This run uses the IHP SG13G2 PDK with a modified .lib file. The gates' delay, capacitance and power values were changed, so the results differ from those of the original IHP SG13G2. The other PDK files (.lef, .gds, wire RC) are unchanged.

`config.mk`:
```
export PLATFORM = ihp-sg13g2
export DESIGN_NAME = frame_ctrl
export DESIGN_NICKNAME = d
export VERILOG_FILES = /design/src/rtl/frame_ctrl.sv
export SDC_FILE = /design/constraint.sdc
export NUM_CORES = 1
export LEC_CHECK = 0
export BUFFER_PORTS_ARGS = -buffer_cell sg13g2_buf_2
export CORE_AREA = 22 22 85 88
export DETAILED_ROUTE_END_ITERATION = 7
export DIE_AREA = 0 0 107 110
export LIB_FILES = /design/modified/sg13g2_stdcell_typ_1p20V_25C.lib
export PLACE_DENSITY_LB_ADDON = 0.12
export SYNTH_ARGS = -nofsm -noshare
export SYNTH_HDL_FRONTEND = slang
export SYNTH_SLANG_ARGS = --single-unit
```
`constraint.sdc`:
```
create_clock -name CLK -period 0.8 [get_ports CLK]
set_input_delay 0.04 -clock CLK [delete_from_list [all_inputs] [get_ports CLK]]
set_output_delay 0.04 -clock CLK [all_outputs]
set_load 0.01 [all_outputs]
```
`src/rtl/frame_ctrl.sv`:
```
// APU frame sequencer control: $4017 mode/mask, parity-dependent delayed
// step-counter reset, quarter/half-frame clock gating and frame IRQ flag.
module frame_ctrl #(
  parameter int unsigned DLY_EVEN = 3,
  parameter int unsigned DLY_ODD  = 4
) (
  input  logic       CLK,
  input  logic       RES,
  input  logic       PHI_EN,
  input  logic       W4017,
  input  logic       R4015,
  input  logic [1:0] DIN,
  input  logic       STEP_Q,
  input  logic       STEP_H,
  input  logic       STEP_IRQ,
  input  logic       STEP_END,
  output logic       MODE,
  output logic       LFSR_RST,
  output logic       Q_CLK,
  output logic       H_CLK,
  output logic       INT_FLAG,
  output logic       n_INT
);

  localparam int unsigned CNT_W = 3;

  typedef enum logic {
    IDLE,
    WAIT
  } state_e;

  state_e             state_q, state_d;
  logic [CNT_W-1:0]   cnt_q, cnt_d;
  logic               odd_q, odd_d;
  logic               mode_q, mode_d;
  logic               mask_q, mask_d;
  logic               flag_q, flag_d;
  logic               lfsr_rst_q, lfsr_rst_d;
  logic               q_clk_q, q_clk_d;
  logic               h_clk_q, h_clk_d;
  logic               fire_c;
  logic [CNT_W-1:0]   load_c;

  // Delay to load on a write depends on the APU phase seen at that edge
  assign load_c = odd_q ? CNT_W'(DLY_ODD) : CNT_W'(DLY_EVEN);

  always_comb begin
    state_d    = state_q;
    cnt_d      = cnt_q;
    odd_d      = odd_q;
    mode_d     = mode_q;
    mask_d     = mask_q;
    flag_d     = flag_q;
    lfsr_rst_d = lfsr_rst_q;
    q_clk_d    = q_clk_q;
    h_clk_d    = h_clk_q;
    fire_c     = 1'b0;

    if (PHI_EN) begin
      odd_d = ~odd_q;

      case (state_q)
        IDLE: begin
          if (W4017) begin
            state_d = WAIT;
            cnt_d   = load_c;
          end
        end
        WAIT: begin
          if (W4017) begin
            cnt_d = load_c;
          end else if (cnt_q == CNT_W'(1)) begin
            fire_c  = 1'b1;
            state_d = IDLE;
            cnt_d   = '0;
          end else begin
            cnt_d = cnt_q - CNT_W'(1);
          end
        end
        default: begin
          state_d = IDLE;
          cnt_d   = '0;
        end
      endcase

      // Delayed reset in 5-step mode also issues an immediate frame clock
      lfsr_rst_d = fire_c | STEP_END;
      q_clk_d    = STEP_Q | (fire_c & mode_q);
      h_clk_d    = STEP_H | (fire_c & mode_q);

      // Inhibit write wins over a set; a set wins over a $4015 read clear
      if (W4017 && DIN[0]) begin
        flag_d = 1'b0;
      end else if (STEP_IRQ && !mode_q && !mask_q) begin
        flag_d = 1'b1;
      end else if (R4015) begin
        flag_d = 1'b0;
      end

      if (W4017) begin
        mode_d = DIN[1];
        mask_d = DIN[0];
      end
    end
  end

  always_ff @(posedge CLK) begin
    if (RES) begin
      state_q    <= IDLE;
      cnt_q      <= '0;
      odd_q      <= 1'b0;
      mode_q     <= 1'b0;
      mask_q     <= 1'b0;
      flag_q     <= 1'b0;
      lfsr_rst_q <= 1'b1;
      q_clk_q    <= 1'b0;
      h_clk_q    <= 1'b0;
    end else begin
      state_q    <= state_d;
      cnt_q      <= cnt_d;
      odd_q      <= odd_d;
      mode_q     <= mode_d;
      mask_q     <= mask_d;
      flag_q     <= flag_d;
      lfsr_rst_q <= lfsr_rst_d;
      q_clk_q    <= q_clk_d;
      h_clk_q    <= h_clk_d;
    end
  end

  assign MODE     = mode_q;
  assign LFSR_RST = lfsr_rst_q;
  assign Q_CLK    = q_clk_q;
  assign H_CLK    = h_clk_q;
  assign INT_FLAG = flag_q;
  assign n_INT    = ~flag_q;

endmodule

```
`ihp-sg13g2_excerpts/config.mk`:
```
# Some lines of ihp-sg13g2/config.mk
# A value set with ?= is a default, which the design's own settings replace.
export DONT_USE_CELLS += \
sg13g2_lgcp_1 \
sg13g2_sighold \
sg13g2_slgcp_1 \
sg13g2_dfrbp_2
export IO_PLACER_V ?= Metal2
export IO_PLACER_H ?= Metal3
export MIN_ROUTING_LAYER    ?= Metal2
export MAX_ROUTING_LAYER    ?= Metal5
```
`ihp-sg13g2_excerpts/tech.lef`:
```
# Some lines of ihp-sg13g2/lef/sg13g2_tech.lef
LAYER Metal1
  TYPE ROUTING ;
  DIRECTION HORIZONTAL ;
  PITCH 0.42 ;
  WIDTH 0.16 ;
END Metal1
LAYER Metal2
  TYPE ROUTING ;
  DIRECTION VERTICAL ;
  PITCH 0.48 ;
  WIDTH 0.20 ;
END Metal2
LAYER Metal3
  TYPE ROUTING ;
  DIRECTION HORIZONTAL ;
  PITCH 0.42 ;
  WIDTH 0.20 ;
END Metal3
LAYER Metal4
  TYPE ROUTING ;
  DIRECTION VERTICAL ;
  PITCH 0.48 ;
  WIDTH 0.20 ;
END Metal4
LAYER Metal5
  TYPE ROUTING ;
  DIRECTION HORIZONTAL ;
  PITCH 0.42 ;
  WIDTH 0.20 ;
END Metal5
# Some lines of ihp-sg13g2/lef/sg13g2_stdcell.lef
SITE CoreSite
  CLASS CORE ;
  SIZE 0.48 BY 3.78 ;
END CoreSite
```
`ihp-sg13g2_excerpts/setRC.tcl`:
```
# Some lines of ihp-sg13g2/setRC.tcl
# kohm/um and pF/um, for estimates until the routed wires are extracted.
set_layer_rc -layer Metal2 -resistance 2.53519E-03 -capacitance 1.69121E-04
set_layer_rc -layer Metal3 -resistance 1.54329E-03 -capacitance 1.82832E-04
set_layer_rc -layer Metal4 -resistance 6.31424E-04 -capacitance 1.66454E-04
set_layer_rc -layer Metal5 -resistance 6.84051E-04 -capacitance 8.57431E-05
set_wire_rc -signal -resistance 2.07259E-03 -capacitance 1.73072E-04
set_wire_rc -clock -resistance 2.48603E-03 -capacitance 1.44812E-04
```
`ihp-sg13g2_excerpts/modified/cells.lib`:
```
/* Modified .lib (not the original IHP SG13G2 values) */
/* Excerpt of the modified library that the flow read. It holds, for a selection of cell families,
   the type with the most instances after synthesis of run 1. Some cells of the worst setup path
   after synthesis of run 1 are included. Delay tables are given for some arcs of that path, cut to
   the rows and columns near its slews and loads. Further tables are examples, with their first few
   index points only. Other cells, attributes and tables are omitted. */
/* /design/modified/sg13g2_stdcell_typ_1p20V_25C.lib (modified) */
library (sg13g2_stdcell_typ_1p20V_25C) {
  delay_model : table_lookup;
  capacitive_load_unit (1,pf);
  leakage_power_unit : "1pW";
  time_unit : "1ns";
  voltage_unit : "1V";
  nom_voltage : 1.2;
  power_lut_template (POWER_7x7ds1) {
    variable_1 : input_transition_time;
    variable_2 : total_output_net_capacitance;
  }
  lu_table_template (TIMING_DELAY_7x7ds1) {
    variable_1 : input_net_transition;
    variable_2 : total_output_net_capacitance;
  }
  power_lut_template (passive_POWER_7x1ds1) {
    variable_1 : input_transition_time;
  }
  cell (sg13g2_a21oi_1) {
    area : 9.072;
    cell_leakage_power : 222.085;
    pin (Y) {
      direction : "output";
      function : "!((A1*A2)+B1)";
      max_capacitance : 0.3;
      timing () {
        related_pin : "A1";
        timing_sense : negative_unate;
        timing_type : combinational;
        cell_rise (TIMING_DELAY_7x7ds1) {
          index_1 ("0.0186, 0.0966");
          index_2 ("0.001, 0.0234");
          values ( \
            "0.045972, 0.175129", \
            "0.0711948, 0.206939" \
          );
        }
      }
      internal_power () {
        related_pin : "B1";
        rise_power (POWER_7x7ds1) {
          index_1 ("0.0186, 0.0966, 0.174");
          index_2 ("0.001, 0.0234");
          values ( \
            "0.00141106, 0.0016926", \
            "0.00137366, 0.00153601", \
            "0.00147055, 0.00148784" \
          );
        }
      }
    }
    pin (A1) {
      direction : "input";
      capacitance : 0.00229058;
    }
    pin (A2) {
      direction : "input";
      capacitance : 0.00231761;
    }
    pin (B1) {
      direction : "input";
      capacitance : 0.0021875;
    }
  }
  cell (sg13g2_and2_1) {
    area : 9.072;
    cell_leakage_power : 181.645;
    pin (X) {
      direction : "output";
      function : "(A*B)";
      max_capacitance : 0.3;
      timing () {
        related_pin : "A";
        timing_sense : positive_unate;
        timing_type : combinational;
        cell_rise (TIMING_DELAY_7x7ds1) {
          index_1 ("0.0186, 0.0966, 0.174");
          index_2 ("0.001, 0.0234");
          values ( \
            "0.0483972, 0.0986099", \
            "0.0718957, 0.122819", \
            "0.087316, 0.138842" \
          );
        }
      }
    }
    pin (A) {
      direction : "input";
      capacitance : 0.00221203;
    }
    pin (B) {
      direction : "input";
      capacitance : 0.00220642;
    }
  }
  cell (sg13g2_buf_8) {
    area : 23.5872;
    cell_leakage_power : 1392.31;
    pin (X) {
      direction : "output";
      function : "A";
      max_capacitance : 2.4;
      timing () {
        related_pin : "A";
        timing_sense : positive_unate;
        timing_type : combinational;
        cell_rise (TIMING_DELAY_7x7ds1) {
          index_1 ("0.0186, 0.0966, 0.174");
          index_2 ("0.001, 0.1872");
          values ( \
            "0.0648097, 0.149305", \
            "0.108667, 0.194526", \
            "0.1372, 0.225337" \
          );
        }
      }
    }
    pin (A) {
      direction : "input";
      capacitance : 0.00719526;
    }
  }
  cell (sg13g2_dfrbpq_1) {
    area : 48.9888;
    cell_leakage_power : 760.669;
    pin (Q) {
      direction : "output";
      function : "IQ";
      max_capacitance : 0.3;
      timing () {
        related_pin : "CLK";
        timing_sense : non_unate;
        timing_type : rising_edge;
        cell_rise (TIMING_DELAY_7x7ds1) {
          index_1 ("0.0186, 0.0966");
          index_2 ("0.001, 0.0234, 0.039");
          values ( \
            "0.164128, 0.232634, 0.278116", \
            "0.203577, 0.272687, 0.318291" \
          );
        }
      }
    }
    pin (CLK) {
      direction : "input";
      capacitance : 0.00235423;
      internal_power () {
        rise_power (passive_POWER_7x1ds1) {
          index_1 ("0.0186, 0.0966, 0.174");
          values ( \
            "0.00729089, 0.00703593, 0.00705335" \
          );
        }
      }
    }
    pin (D) {
      direction : "input";
      capacitance : 0.00120668;
    }
    pin (RESET_B) {
      direction : "input";
      capacitance : 0.00432366;
    }
    ff (IQ,IQN) {
      clear : "RESET_B'";
      clocked_on : "CLK";
      next_state : "D";
    }
  }
  cell (sg13g2_inv_1) {
    area : 5.4432;
    cell_leakage_power : 87.5744;
    pin (Y) {
      direction : "output";
      function : "!(A)";
      max_capacitance : 0.3;
      timing () {
        related_pin : "A";
        timing_sense : negative_unate;
        timing_type : combinational;
        cell_rise (TIMING_DELAY_7x7ds1) {
          index_1 ("0.0186, 0.0966, 0.174");
          index_2 ("0.001, 0.0234");
          values ( \
            "0.0215929, 0.0891417", \
            "0.0418251, 0.133748", \
            "0.0519323, 0.169082" \
          );
        }
      }
    }
    pin (A) {
      direction : "input";
      capacitance : 0.00249468;
    }
  }
  cell (sg13g2_nand2_1) {
    area : 7.2576;
    cell_leakage_power : 157.616;
    pin (Y) {
      direction : "output";
      function : "!(A*B)";
      max_capacitance : 0.3;
    }
    pin (A) {
      direction : "input";
      capacitance : 0.00225103;
    }
    pin (B) {
      direction : "input";
      capacitance : 0.00232293;
    }
  }
  cell (sg13g2_nand4_1) {
    area : 10.8864;
    pin (Y) {
      direction : "output";
      function : "!(A*B*C*D)";
      max_capacitance : 0.3;
      timing () {
        related_pin : "C";
        timing_sense : negative_unate;
        timing_type : combinational;
        cell_fall (TIMING_DELAY_7x7ds1) {
          index_1 ("0.0186, 0.0966");
          index_2 ("0.001, 0.0234, 0.039");
          values ( \
            "0.0681031, 0.221118, 0.326474", \
            "0.0901624, 0.246908, 0.352622" \
          );
        }
      }
    }
    pin (A) {
      direction : "input";
      capacitance : 0.0022394;
    }
    pin (B) {
      direction : "input";
      capacitance : 0.00234807;
    }
    pin (C) {
      direction : "input";
      capacitance : 0.00236267;
    }
    pin (D) {
      direction : "input";
      capacitance : 0.00233949;
    }
  }
  cell (sg13g2_nor2b_1) {
    area : 9.072;
    cell_leakage_power : 208.413;
    pin (Y) {
      direction : "output";
      function : "!(A+!B_N)";
      max_capacitance : 0.3;
      internal_power () {
        related_pin : "B_N";
        rise_power (POWER_7x7ds1) {
          index_1 ("0.0186, 0.0966");
          index_2 ("0.001, 0.0234");
          values ( \
            "0.00235755, 0.00244793", \
            "0.00230372, 0.0024194" \
          );
        }
      }
    }
    pin (A) {
      direction : "input";
      capacitance : 0.00251419;
    }
    pin (B_N) {
      direction : "input";
      capacitance : 0.0019487;
    }
  }
  cell (sg13g2_nor2b_2) {
    area : 12.7008;
    pin (Y) {
      direction : "output";
      function : "!(A+!B_N)";
      max_capacitance : 0.6;
      timing () {
        related_pin : "B_N";
        timing_sense : positive_unate;
        timing_type : combinational;
        cell_rise (TIMING_DELAY_7x7ds1) {
          index_1 ("0.0186, 0.0966");
          index_2 ("0.001, 0.0468");
          values ( \
            "0.0691304, 0.188304", \
            "0.102594, 0.221872" \
          );
        }
      }
    }
    pin (A) {
      direction : "input";
      capacitance : 0.00487762;
    }
    pin (B_N) {
      direction : "input";
      capacitance : 0.0023052;
    }
  }
  cell (sg13g2_o21ai_1) {
    area : 9.072;
    cell_leakage_power : 333.063;
    pin (Y) {
      direction : "output";
      function : "!((A1+A2)*B1)";
      max_capacitance : 0.3;
      timing () {
        related_pin : "A1";
        timing_sense : negative_unate;
        timing_type : combinational;
        cell_rise (TIMING_DELAY_7x7ds1) {
          index_1 ("0.0186, 0.0966, 0.174");
          index_2 ("0.001, 0.0234, 0.039");
          values ( \
            "0.0655047, 0.219154, 0.324364", \
            "0.0934413, 0.250911, 0.356399", \
            "0.111606, 0.27809, 0.383963" \
          );
        }
      }
    }
    pin (A1) {
      direction : "input";
      capacitance : 0.00320297;
    }
    pin (A2) {
      direction : "input";
      capacitance : 0.00317357;
    }
    pin (B1) {
      direction : "input";
      capacitance : 0.00304915;
    }
  }
  cell (sg13g2_or3_1) {
    area : 12.7008;
    cell_leakage_power : 193.858;
    pin (X) {
      direction : "output";
      function : "(A+B+C)";
      max_capacitance : 0.3;
      timing () {
        related_pin : "A";
        timing_sense : positive_unate;
        timing_type : combinational;
        cell_rise (TIMING_DELAY_7x7ds1) {
          index_1 ("0.0186, 0.0966, 0.174");
          index_2 ("0.001, 0.0234");
          values ( \
            "0.0555185, 0.113689", \
            "0.0906801, 0.14919", \
            "0.114586, 0.174035" \
          );
        }
      }
    }
    pin (A) {
      direction : "input";
      capacitance : 0.00236075;
    }
    pin (B) {
      direction : "input";
      capacitance : 0.00230014;
    }
    pin (C) {
      direction : "input";
      capacitance : 0.0021868;
    }
  }
  cell (sg13g2_tiehi) {
    area : 7.2576;
    cell_leakage_power : 85.9378;
    pin (L_HI) {
      direction : "output";
      function : "1";
    }
  }
  cell (sg13g2_xnor2_1) {
    area : 14.5152;
    cell_leakage_power : 395.377;
    pin (Y) {
      direction : "output";
      function : "!(A^B)";
      max_capacitance : 0.3;
      timing () {
        related_pin : "A";
        timing_sense : non_unate;
        timing_type : combinational;
        cell_rise (TIMING_DELAY_7x7ds1) {
          index_1 ("0.0186, 0.0966, 0.174");
          index_2 ("0.001, 0.0234");
          values ( \
            "0.070171, 0.240475", \
            "0.1057, 0.281972", \
            "0.127771, 0.317813" \
          );
        }
      }
    }
    pin (A) {
      direction : "input";
      capacitance : 0.00404769;
    }
    pin (B) {
      direction : "input";
      capacitance : 0.00366358;
    }
  }
}
```
# results with the modified .lib
; Word level (Yosys, flattened, before mapping)
; Cells that the tools add are included.
[totals]
register_bits = 11
in_bits = 11
out_inout_bits = 6
elab_cells = 44
[op_classes]
addsub = 1
n_eq_ne = 2
n_mux = 16
bitwise_logic = 7
n_reduce_logical = 9
[ops]
columns = operator, n
row1 = $mux 3, 4
row2 = $mux 1, 10
row3 = $pmux 3 s2, 1
row4 = $reduce_and 2->1, 3
row5 = $eq 3x1->1 const B, 1
row6 = $logic_and 1x1->1, 3
row7 = $not 1->1, 3
row8 = $or 1x1->1, 3
row9 = $reduce_bool 3->1, 1
row10 = $sub 3x1->3 const B, 1
row11 = $logic_not 1->1, 2
row12 = $ne 2x2->1 const B, 1
row13 = $pmux 1 s2, 1
row14 = $and 1x1->1, 1

; Longest topological paths before layout
; Gate-level depths: netlist of run 1.
[depth]
ltp_word = 7
depth_mapped = 4
depth_no_buf = 3

; Worst setup path after synthesis of run 1
; OpenSTA, ideal clock, no wires.
[synth_timing]
kind = register -> register
startpoint = register cnt_q[0]
endpoint = register q_clk_q, in the netlist Q_CLK
setup_time_ns = 0.128
t_arrival_ns = 0.490
required_time_ns = 0.672
setup_slack_ns = 0.181
path_stages_with_launch = 4
path_buffers = 0
path_cell_list = dfrbpq_1 > nor2b_2 > nand4_1 > a21oi_1
[synth_between]
elab_chain_cells = 7
[synth_rtl]
columns = element, line
row1 = start: declaration, 33  ; logic [CNT_W-1:0] cnt_q, cnt_d;
row2 = start signal: assignment, 120  ; cnt_q <= cnt_d;
row3 = $eq 3x1->1, 72  ; end else if (cnt_q == CNT_W'(1)) begin
row4 = $mux 1, 72
row5 = $mux 1, 70  ; if (W4017) begin
row6 = $mux 1, 62  ; case (state_q)
row7 = $mux 1, 59  ; if (PHI_EN) begin
row8 = $and 1x1->1, 88  ; q_clk_d = STEP_Q | (fire_c & mode_q);
row9 = $or 1x1->1, 88
row10 = end signal: assignment, 126  ; q_clk_q <= q_clk_d;
row11 = end: declaration, 39  ; logic q_clk_q, q_clk_d;
; Every way passes these cells. The select of a mux whose other input is x is not followed.
; A chain may end at the register's enable or synchronous reset.

; Final worst setup path of run 1
[layout_timing]
startpoint = register cnt_q[0]
endpoint = register h_clk_q, in the netlist H_CLK
[layout_between]
elab_chain_cells = 7
[layout_rtl]
columns = element, line
row1 = $eq 3x1->1, 72
row2 = $mux 1, 72
row3 = $mux 1, 70
row4 = $mux 1, 62
row5 = $mux 1, 59
row6 = $and 1x1->1, 89  ; h_clk_d = STEP_H | (fire_c & mode_q);
row7 = $or 1x1->1, 89
row8 = end signal: assignment, 127  ; h_clk_q <= h_clk_d;
row9 = end: declaration, 40  ; logic h_clk_q, h_clk_d;
; Every way passes these cells. The select of a mux whose other input is x is not followed.

; The excerpt's cells in the synthesized netlist of run 1
[synth_cell_usage]
columns = lib_cell, n, total_area_um2
row1 = dfrbpq_1, 11, 538.9
row2 = nor2b_1, 7, 63.5
row3 = nand2_1, 7, 50.8
row4 = a21oi_1, 6, 54.4
row5 = o21ai_1, 6, 54.4
row6 = inv_1, 4, 21.8
row7 = nor2b_2, 2, 25.4
row8 = nand4_1, 2, 21.8
row9 = buf_8, 1, 23.6
row10 = xnor2_1, 1, 14.5
row11 = or3_1, 1, 12.7
row12 = and2_1, 1, 9.1
row13 = tiehi, 1, 7.3
row14 = other types (7), 17, 166.8
row15 = total, 67, 1064.9

; Worst setup path after synthesis of run 1, arc by arc
; OpenSTA, ideal clock, no wires.
[synth_path_start]
kind = register -> register
launch_clock_arrival_ns = 0.0000
[synth_path_arcs]
columns = lib_cell, pins, edges, input_slew_ns, load_cap_pF, cell_delay_ns
row1 = dfrbpq_1, CLK to Q, rise to rise, 0.0000, 0.0180, 0.2066
row2 = nor2b_2, B_N to Y, rise to rise, 0.0865, 0.0073, 0.1147
row3 = nand4_1, C to Y, rise to fall, 0.0470, 0.0046, 0.1011
row4 = a21oi_1, A1 to Y, fall to rise, 0.0833, 0.0012, 0.0681
[synth_path_end]
t_arrival_ns = 0.4905
required_time_ns = 0.6718
setup_slack_ns = 0.1813

# results with the modified .lib
==> impl_metrics.toml, run 1 <==
[sta]
rsz0062_at_grt = "false"
setup-tns-final_ns = 0
slew_headroom = 0.950
hold_violations = 0
finalCritPeriodShare = 0.902
setup_viol = 0
period_needed_ns = 0.722
drv_slew = 0
fmax_mhz = 1390
skew_ns = 0.00486
worst_slew_pin_slew_ns = 0.126
drv_fanout = 0

[finish]
nFillCells = 281
drive_gt1_frac = 0.245
area.growth.synth_to_final_pct = 23.2
layout.nets = 110
num_antenna_cells = 0

[yosys]
syn_area_um2 = 1070
synth_top_area_cell = "dfrbpq_1"
ys.flop_type = "dfrbpq_1"
netlist-cell-type-count = 20
ys_ff_latch = 11
syn_area_per_cell_um2 = 15.9
synth_warnings = 1
synthMostInstantiatedCell = "dfrbpq_1"
yosys-top-cells-count = "11 x dfrbpq_1, 7 x nand2_1, 7 x nor2b_1"
ys_seq_area_frac = 0.506
yosys-top-cells-area = "dfrbpq_1 51%, nor2b_1 6.0%, a21oi_1 5.1%"
netlist_instances = 67
synth_top_area_frac = 0.506

[routing]
ant_nets = 0
drc = 0
vias_per_cell = 5.29
drt_first_pass_iters = 4
post_drt_wl_per_cell_um = 21.6
via_count = 518
wl_um = 2110
drt_iter0_drc = 27

[global_routing]
grt-ovfl-total = 0
first_global_vias = 580
antenna_found_initial = 0
grt_pass1_wl_um = 3360
groute.usage.overall = 0.0270
grt_max_degree = 9

[power_and_ir_drop]
power_uw = 786
leakage_nw = 261
powerDensity_nw_per_um2 = 599
ir_drop_uv = 3850

[setup_path]
worst_ep_arrival_time_ns = 0.78
end_kind = "register"
cp_max_fo = 7
critPathKind = "register to register"
worstPathRequired_ns = 0.86
startpoint_type = "register"

[floorplanning]
die_y_um = 110
taps = 0
rows = 17
core_um2 = 4040
start_util = 0.264
fp.dieW_um = 107
ioPinCount = 17
die_area_um2 = 11800

[clock_tree]
cts_made_buffers = 3
htreeDepth = 1
clk_pin_slew_ns = 0.07
clkSinkCount = 11
cts_resized = 0
clock_latency_ns = 0.19
cts-root-buf = "buf_2"
postCtsHoldBufs = 0
cts_tree = "built"
cts_setup_buffers = 0
clockBufferDepth = 2

[worst_hold_path]
hold_class = "input pin to register"

[flow_run]
cap_violations = 0

[place]
io_buffers = 16
gp_congestion = 0.491
hpwl_um = 1720

[run_status]
status = "completed"
critical path, stage by stage, from the launching register on:
cell	delay [ns]
dfrbpq_2	0.25
nor2b_2	0.12
nand4_1	0.14
a21oi_1	0.09
where the power goes:
group | total [mW] | internal [mW] | switching (mW)
logic | 0.0947 | 0.0375 | 0.0572
clock network | 0.162 | 0.0539 | 0.107
registers | 0.530 | 0.512 | 0.0176
stage by stage:
step,worst slack (ns),util,hold WS (ns),area (µm²),instances
3_3_place_gp,0.0622,0.316,0.223,1280,94
2_1_floorplan,0.181,-,0.0934,1140,77
6_report,0.0782,0.325,0.0226,1310,98
4_1_cts,0.0372,0.324,0.0193,1310,98
5_1_grt,0.0196,0.325,0.00886,1310,98
3_5_place_dp,0.0729,0.316,0.227,1280,94
layout by cell type (no fill, tap or decap):
master and count:
nand4_1 2, inv_1 5, tiehi 11, o21ai_1 6, nor3_1 1, buf_2 20
a221oi_1 1, dfrbpq_1 9, or3_1 1, a21o_1 2, xnor2_1 1, a22oi_1 4
nor2b_2 2, a21oi_1 6, nand3_1 2, nand2_1 7, dfrbpq_2 2, nor2b_1 7
nand3b_1 1, buf_1 1, and2_1 1, nor2_1 6
registers in the layout, summed over array words and instances, names as in the netlist:
name / count
LFSR_RST: 1
mask_q: 1
cnt_q: 3
MODE: 1
H_CLK: 1
odd_q: 1
INT_FLAG: 1
state_q: 1
Q_CLK: 1
metal layers:
| metal | wire (µm) | part of all wire | up-vias | GRT usage |
|---|---|---|---|---|
| Metal2 | 1200 | 0.57 | 224 | 0.0699 |
| Metal3 | 889 | 0.42 | 2 | 0.0411 |
| Metal5 | 0 | 0 | - | 0 |
| Metal4 | 18 | 0.0085 | 0 | 0 |
| Metal1 | - | - | 292 | - |
final cells by class:
type | instances | area [µm²] | area share
inverter | 4 | 21.8 | 0.0166
clock inverter | 1 | 5.44 | 0.00415
timing repair buffer | 18 | 161 | 0.123
tie | 11 | 79.8 | 0.0609
clock buffer | 3 | 27.2 | 0.0207
multi-input combinational | 50 | 474 | 0.361
sequential | 11 | 543 | 0.414
cell families after synthesis:
logic type	synth area share
simple gates	0.250
flops	0.506
other cells	0.00682
xor+xnor	0.0136
compound gates	0.180
buf+inv	0.0426
final timing paths:
check | startpoint | end | slack, ns | cells after the start
worst max-delay path | cnt_q[0] | H_CLK | 0.08 | 3
worst min-delay path | RES | odd_q | 0.02 | 2
worst min register to register | mask_q | mask_q | 0.31 | 2
worst max register to register | cnt_q[0] | H_CLK | 0.08 | 3
(Power assumes the default switching activity.)
==> inputs of run 2 (changes only) <==
- CORE_AREA: 22 22 85 88 -> 20 20 83 86
- DIE_AREA: 0 0 107 110 -> 0 0 103 106
- PLACE_DENSITY: unset -> 0.54
- PLACE_DENSITY_LB_ADDON: 0.12 -> unset
- TNS_END_PERCENT: unset -> 5
# results with the modified .lib
==> run 2 against run 1 <==
Global-route usage is 0.11 points higher. Setup slack better by 0.023 ns. Critical path type unchanged. Total power is 0.25% higher. Maximum frequency is 3.3% higher. Utilization is 2.3 points higher. Cell count stayed put. Critical endpoint unchanged.
==> impl_metrics.toml, run 2 (synthesis gave the netlist of run 1 again) <==
[routing]
metal4_length_um = 21
via_count = 531
wl_um = 2060
drc = 0
ant_nets = 0
drt_first_pass_iters = 4
vias_per_cell = 5.42
drt-metal2-wl_um = 1240
drt_iter0_drc = 60
wl_metal3_um = 796
post_drt_wl_per_cell_um = 21.0

[sta]
slew_headroom = 0.954
skew_ns = 0.00370
finalCritPeriodShare = 0.873
drv_slew = 0
period_needed_ns = 0.699
rsz0062_at_grt = "false"
fmax_mhz = 1430
setup_viol = 0
worst_slew_pin_slew_ns = 0.115
hold_violations = 0
drv_fanout = 0
worst_hold_slack_ns = 0.0159
setup-tns-final_ns = 0

[clock_tree]
cts_setup_buffers = 0
htreeDepth = 1
clockBufferDepth = 2
clkSinkCount = 11
cts-root-buf = "buf_2"
cts_tree = "built"
cts_made_buffers = 3
clk_pin_slew_ns = 0.07
clock_latency_ns = 0.19

[power_and_ir_drop]
powerDensity_nw_per_um2 = 601
leakage_nw = 235
ir_drop_uv = 3130

[floorplanning]
rows = 16
ioPinCount = 17
taps = 0
die_y_um = 106
start_util = 0.282
fp.dieW_um = 103
core_um2 = 3770
die_area_um2 = 10900

[finish]
layout.nets = 110
final_common_cell = "buf_2"
largest_register = "cnt_q"
final_cell_mix = "20 x buf_2, 11 x tiehi, 9 x dfrbpq_1"
largest_register_ffs = 3
area.growth.synth_to_final_pct = 23.2
final_core_util = 0.348
num_antenna_cells = 0
nFillCells = 263
drive_gt1_frac = 0.245

[setup_path]
critPathKind = "register to register"
worst_ep_arrival_time_ns = 0.77
critical_path.cell_chain = "nor2b_2 -> nand4_1 -> a21oi_1"
critPathBufInv = 0
cp_max_fo = 7
cp_top_family = "flip-flops"
worstPathRequired_ns = 0.87
crit_slowest_cell = "dfrbpq_2"
max_stage_delay_ns = 0.24
end_kind = "register"
startpoint_type = "register"

[global_routing]
groute.usage.overall = 0.0280
first_global_vias = 552
grt_pass1_wl_um = 3300
grt-ovfl-total = 0
grt_max_degree = 9
antenna_found_initial = 0

[place]
io_buffers = 16
gp_congestion = 0.505
hpwl_um = 1650

[run_status]
status = "completed"

[worst_hold_path]
hold_class = "input pin to register"

[flow_run]
cap_violations = 0
## run 2: final timing paths
path | from | endpoint | slack (ns) | cells after the start
worst max register to register | cnt_q[0] | H_CLK | 0.10 | 3
worst min-delay path | DIN[1] | MODE | 0.02 | 3
worst max-delay path | cnt_q[0] | H_CLK | 0.10 | 3
worst min register to register | mask_q | mask_q | 0.30 | 2
## run 2: metal layers
metal	GRT usage	share of wire
Metal3	0.0392	0.39
Metal5	0	0
Metal4	0	0.010
Metal2	0.0791	0.60
## run 2: worst register-to-register path: stages (launching register included)
cell      delay [ns]
dfrbpq_2        0.24
nor2b_2         0.12
nand4_1         0.13
a21oi_1         0.08
## run 2: report_power, final
group / total (mW) / internal [mW] / switching [mW]
Sequential: 0.530 / 0.512 / 0.0174
Clock: 0.164 / 0.0539 / 0.110
Combinational: 0.0939 / 0.0374 / 0.0565
Total: 0.788 / 0.604 / 0.184
## run 2: per-stage QoR
| stage | power [mW] | instances | instance area [µm²] | setup WS, ns |
|---|---|---|---|---|
| after floorplan | 0.588 | 77 | 1140 | 0.181 |
| after global placement | 0.631 | 94 | 1280 | 0.122 |
| after detailed placement | 0.631 | 94 | 1280 | 0.101 |
| after CTS | 0.796 | 98 | 1310 | 0.0733 |
| after global routing | 0.841 | 98 | 1310 | 0.0312 |
| final | 0.788 | 98 | 1310 | 0.101 |
## run 2: cell type report
type / count / area [µm²] / share of cell area
inverter: 4 / 21.8 / 0.0166
tie: 11 / 79.8 / 0.0609
clock inverter: 1 / 5.44 / 0.00415
multi-input combinational: 50 / 474 / 0.361
sequential: 11 / 543 / 0.414
clock buffer: 3 / 27.2 / 0.0207
timing repair buffer: 18 / 161 / 0.123
## run 2: repair_timing
action,CTS,global route
endpoints found under the setup margin,0,2
hold buffers,0,0
resized for setup,0,2
==> inputs of run 3 (changes only) <==
- CORE_AREA: 20 20 83 86 -> 35 35 98 101
- DIE_AREA: 0 0 103 106 -> 0 0 133 136
# results with the modified .lib
==> run 3 against run 2 <==
Combinational power is 3.1% higher. Die area increased by 66%. Non-clock buffer count increased by 1. Sequential cell count unchanged. Total power up 1.6%. Clock skew is 0.0012 ns higher. Utilization grew 0.069 points. Maximum frequency fell by 5.2%. First-iteration DRC count down 73%. Cell count increased by 1.0%. Via count rose by 2.3%.
==> impl_metrics.toml, run 3 (synthesis gave the netlist of run 1 again) <==
[routing]
vias_per_cell = 5.48
post_drt_wl_per_cell_um = 23.7
via_count = 543
drc = 0
drt_first_pass_iters = 3
ant_nets = 0
drt_iter0_drc = 16
wl_um = 2350

[sta]
skew_ns = 0.00495
drv_slew = 0
setup_viol = 0
slew_headroom = 0.955
worst_hold_slack_ns = 0.0146
rsz0062_at_grt = "false"
setup-tns-final_ns = 0
drv_fanout = 0
worst_slew_pin_slew_ns = 0.112
fmax_mhz = 1360
finalCritPeriodShare = 0.921
hold_violations = 0
period_needed_ns = 0.737

[place]
dp_cells = 94
io_buffers = 16
post_dp_cell_area_um2 = 1280
gp_congestion = 0.459
hpwl_um = 1960

[finish]
layout.nets = 111
drive_gt1_frac = 0.222
largest_register = "cnt_q"
area.growth.synth_to_final_pct = 24.4
seq_area_um2 = 539
nFillCells = 273
fin_cells = 99
stdcell_area_um2 = 1320
num_antenna_cells = 0
largest_register_ffs = 3
multi_input_area_um2 = 474
final_cell_mix = "20 x buf_2, 11 x dfrbpq_1, 11 x tiehi"
final_core_util = 0.348
final_common_cell = "buf_2"

[run_status]
status = "completed"

[global_routing]
grt_max_degree = 9
first_global_vias = 583
grt-ovfl-total = 0
groute.usage.overall = 0.0190
antenna_found_initial = 0
grt_pass1_wl_um = 3650

[power_and_ir_drop]
switching_power_uw = 197
leakage_nw = 233
p_int_uw = 604
powerDensity_nw_per_um2 = 605
switching_share = 0.246
power_frac_seq = 0.659
combPwrFrac = 0.121
ir_drop_uv = 2750
pwr-share-clk = 0.220

[floorplanning]
die_area_um2 = 18100
fp.dieW_um = 133
rows = 16
ioPinCount = 17
taps = 0
start_util = 0.280
core_um2 = 3800
die_y_um = 136

[clock_tree]
clkSinkCount = 11
cts_made_buffers = 3
cts_tree = "built"
clk_pin_slew_ns = 0.08
cts-root-buf = "buf_2"
clock_latency_ns = 0.20
cts_resized = 0
cts_setup_buffers = 0
htreeDepth = 1
clockBufferDepth = 2

[setup_path]
startpoint_type = "register"
cp_max_fo = 7
end_kind = "register"
worst_ep_arrival_time_ns = 0.81
worstPathRequired_ns = 0.88
critPathKind = "register to register"

[worst_hold_path]
hold_class = "input pin to register"

[flow_run]
cap_violations = 0
## run 3: cell type report
type	instances	area share
clock buffers	3	0.0205
clock inverters	1	0.00411
inverters	4	0.0164
multi-input cells	50	0.358
flip-flops and latches	11	0.407
tie cells	11	0.0603
repair buffers	19	0.134
## run 3: final timing paths
path / start / endpoint / slack [ns] / cells after the start
hold reg to reg: mask_q / mask_q / 0.31 / 2
setup / recovery: cnt_q[0] / Q_CLK / 0.06 / 3
setup reg to reg: cnt_q[0] / Q_CLK / 0.06 / 3
hold / removal: DIN[0] / mask_q / 0.01 / 3
## run 3: routing by layer
| layer | wire length, µm | track usage | vias up |
|---|---|---|---|
| Metal3 | 941 | 0.0272 | 6 |
| Metal1 | - | - | 295 |
| Metal4 | 16 | 0 | 0 |
| Metal2 | 1390 | 0.0517 | 242 |
| Metal5 | 0 | 0 | - |
## run 3: power groups by stage
stage | Clock, mW | Sequential (mW) | Combinational (mW)
6_report | 0.176 | 0.528 | 0.0968
5_1_grt | 0.195 | 0.531 | 0.113
4_1_cts | 0.176 | 0.529 | 0.0955
3_5_place_dp | 0 | 0.539 | 0.0948
3_3_place_gp | 0 | 0.538 | 0.0952
2_1_floorplan | 0 | 0.537 | 0.0515
## run 3: repair_timing
action	in CTS	in global routing
setup endpoints to repair	0	0
hold buffers	0	1
endpoints found under the hold margin	0	1
## run 3: through the flow
step                      setup WS, ns  power [mW]
final                           0.0629       0.801
after CTS                       0.0671       0.800
after detailed placement        0.0919       0.634
after floorplan                  0.181       0.588
after global placement           0.129       0.633
after global routing           0.00293       0.838
## run 3: worst max-delay path, cell delays in order, from the launching register on
cell and delay (ns):
dfrbpq_1 0.26, nor2b_2 0.13, nand4_1 0.13, a21oi_1 0.09
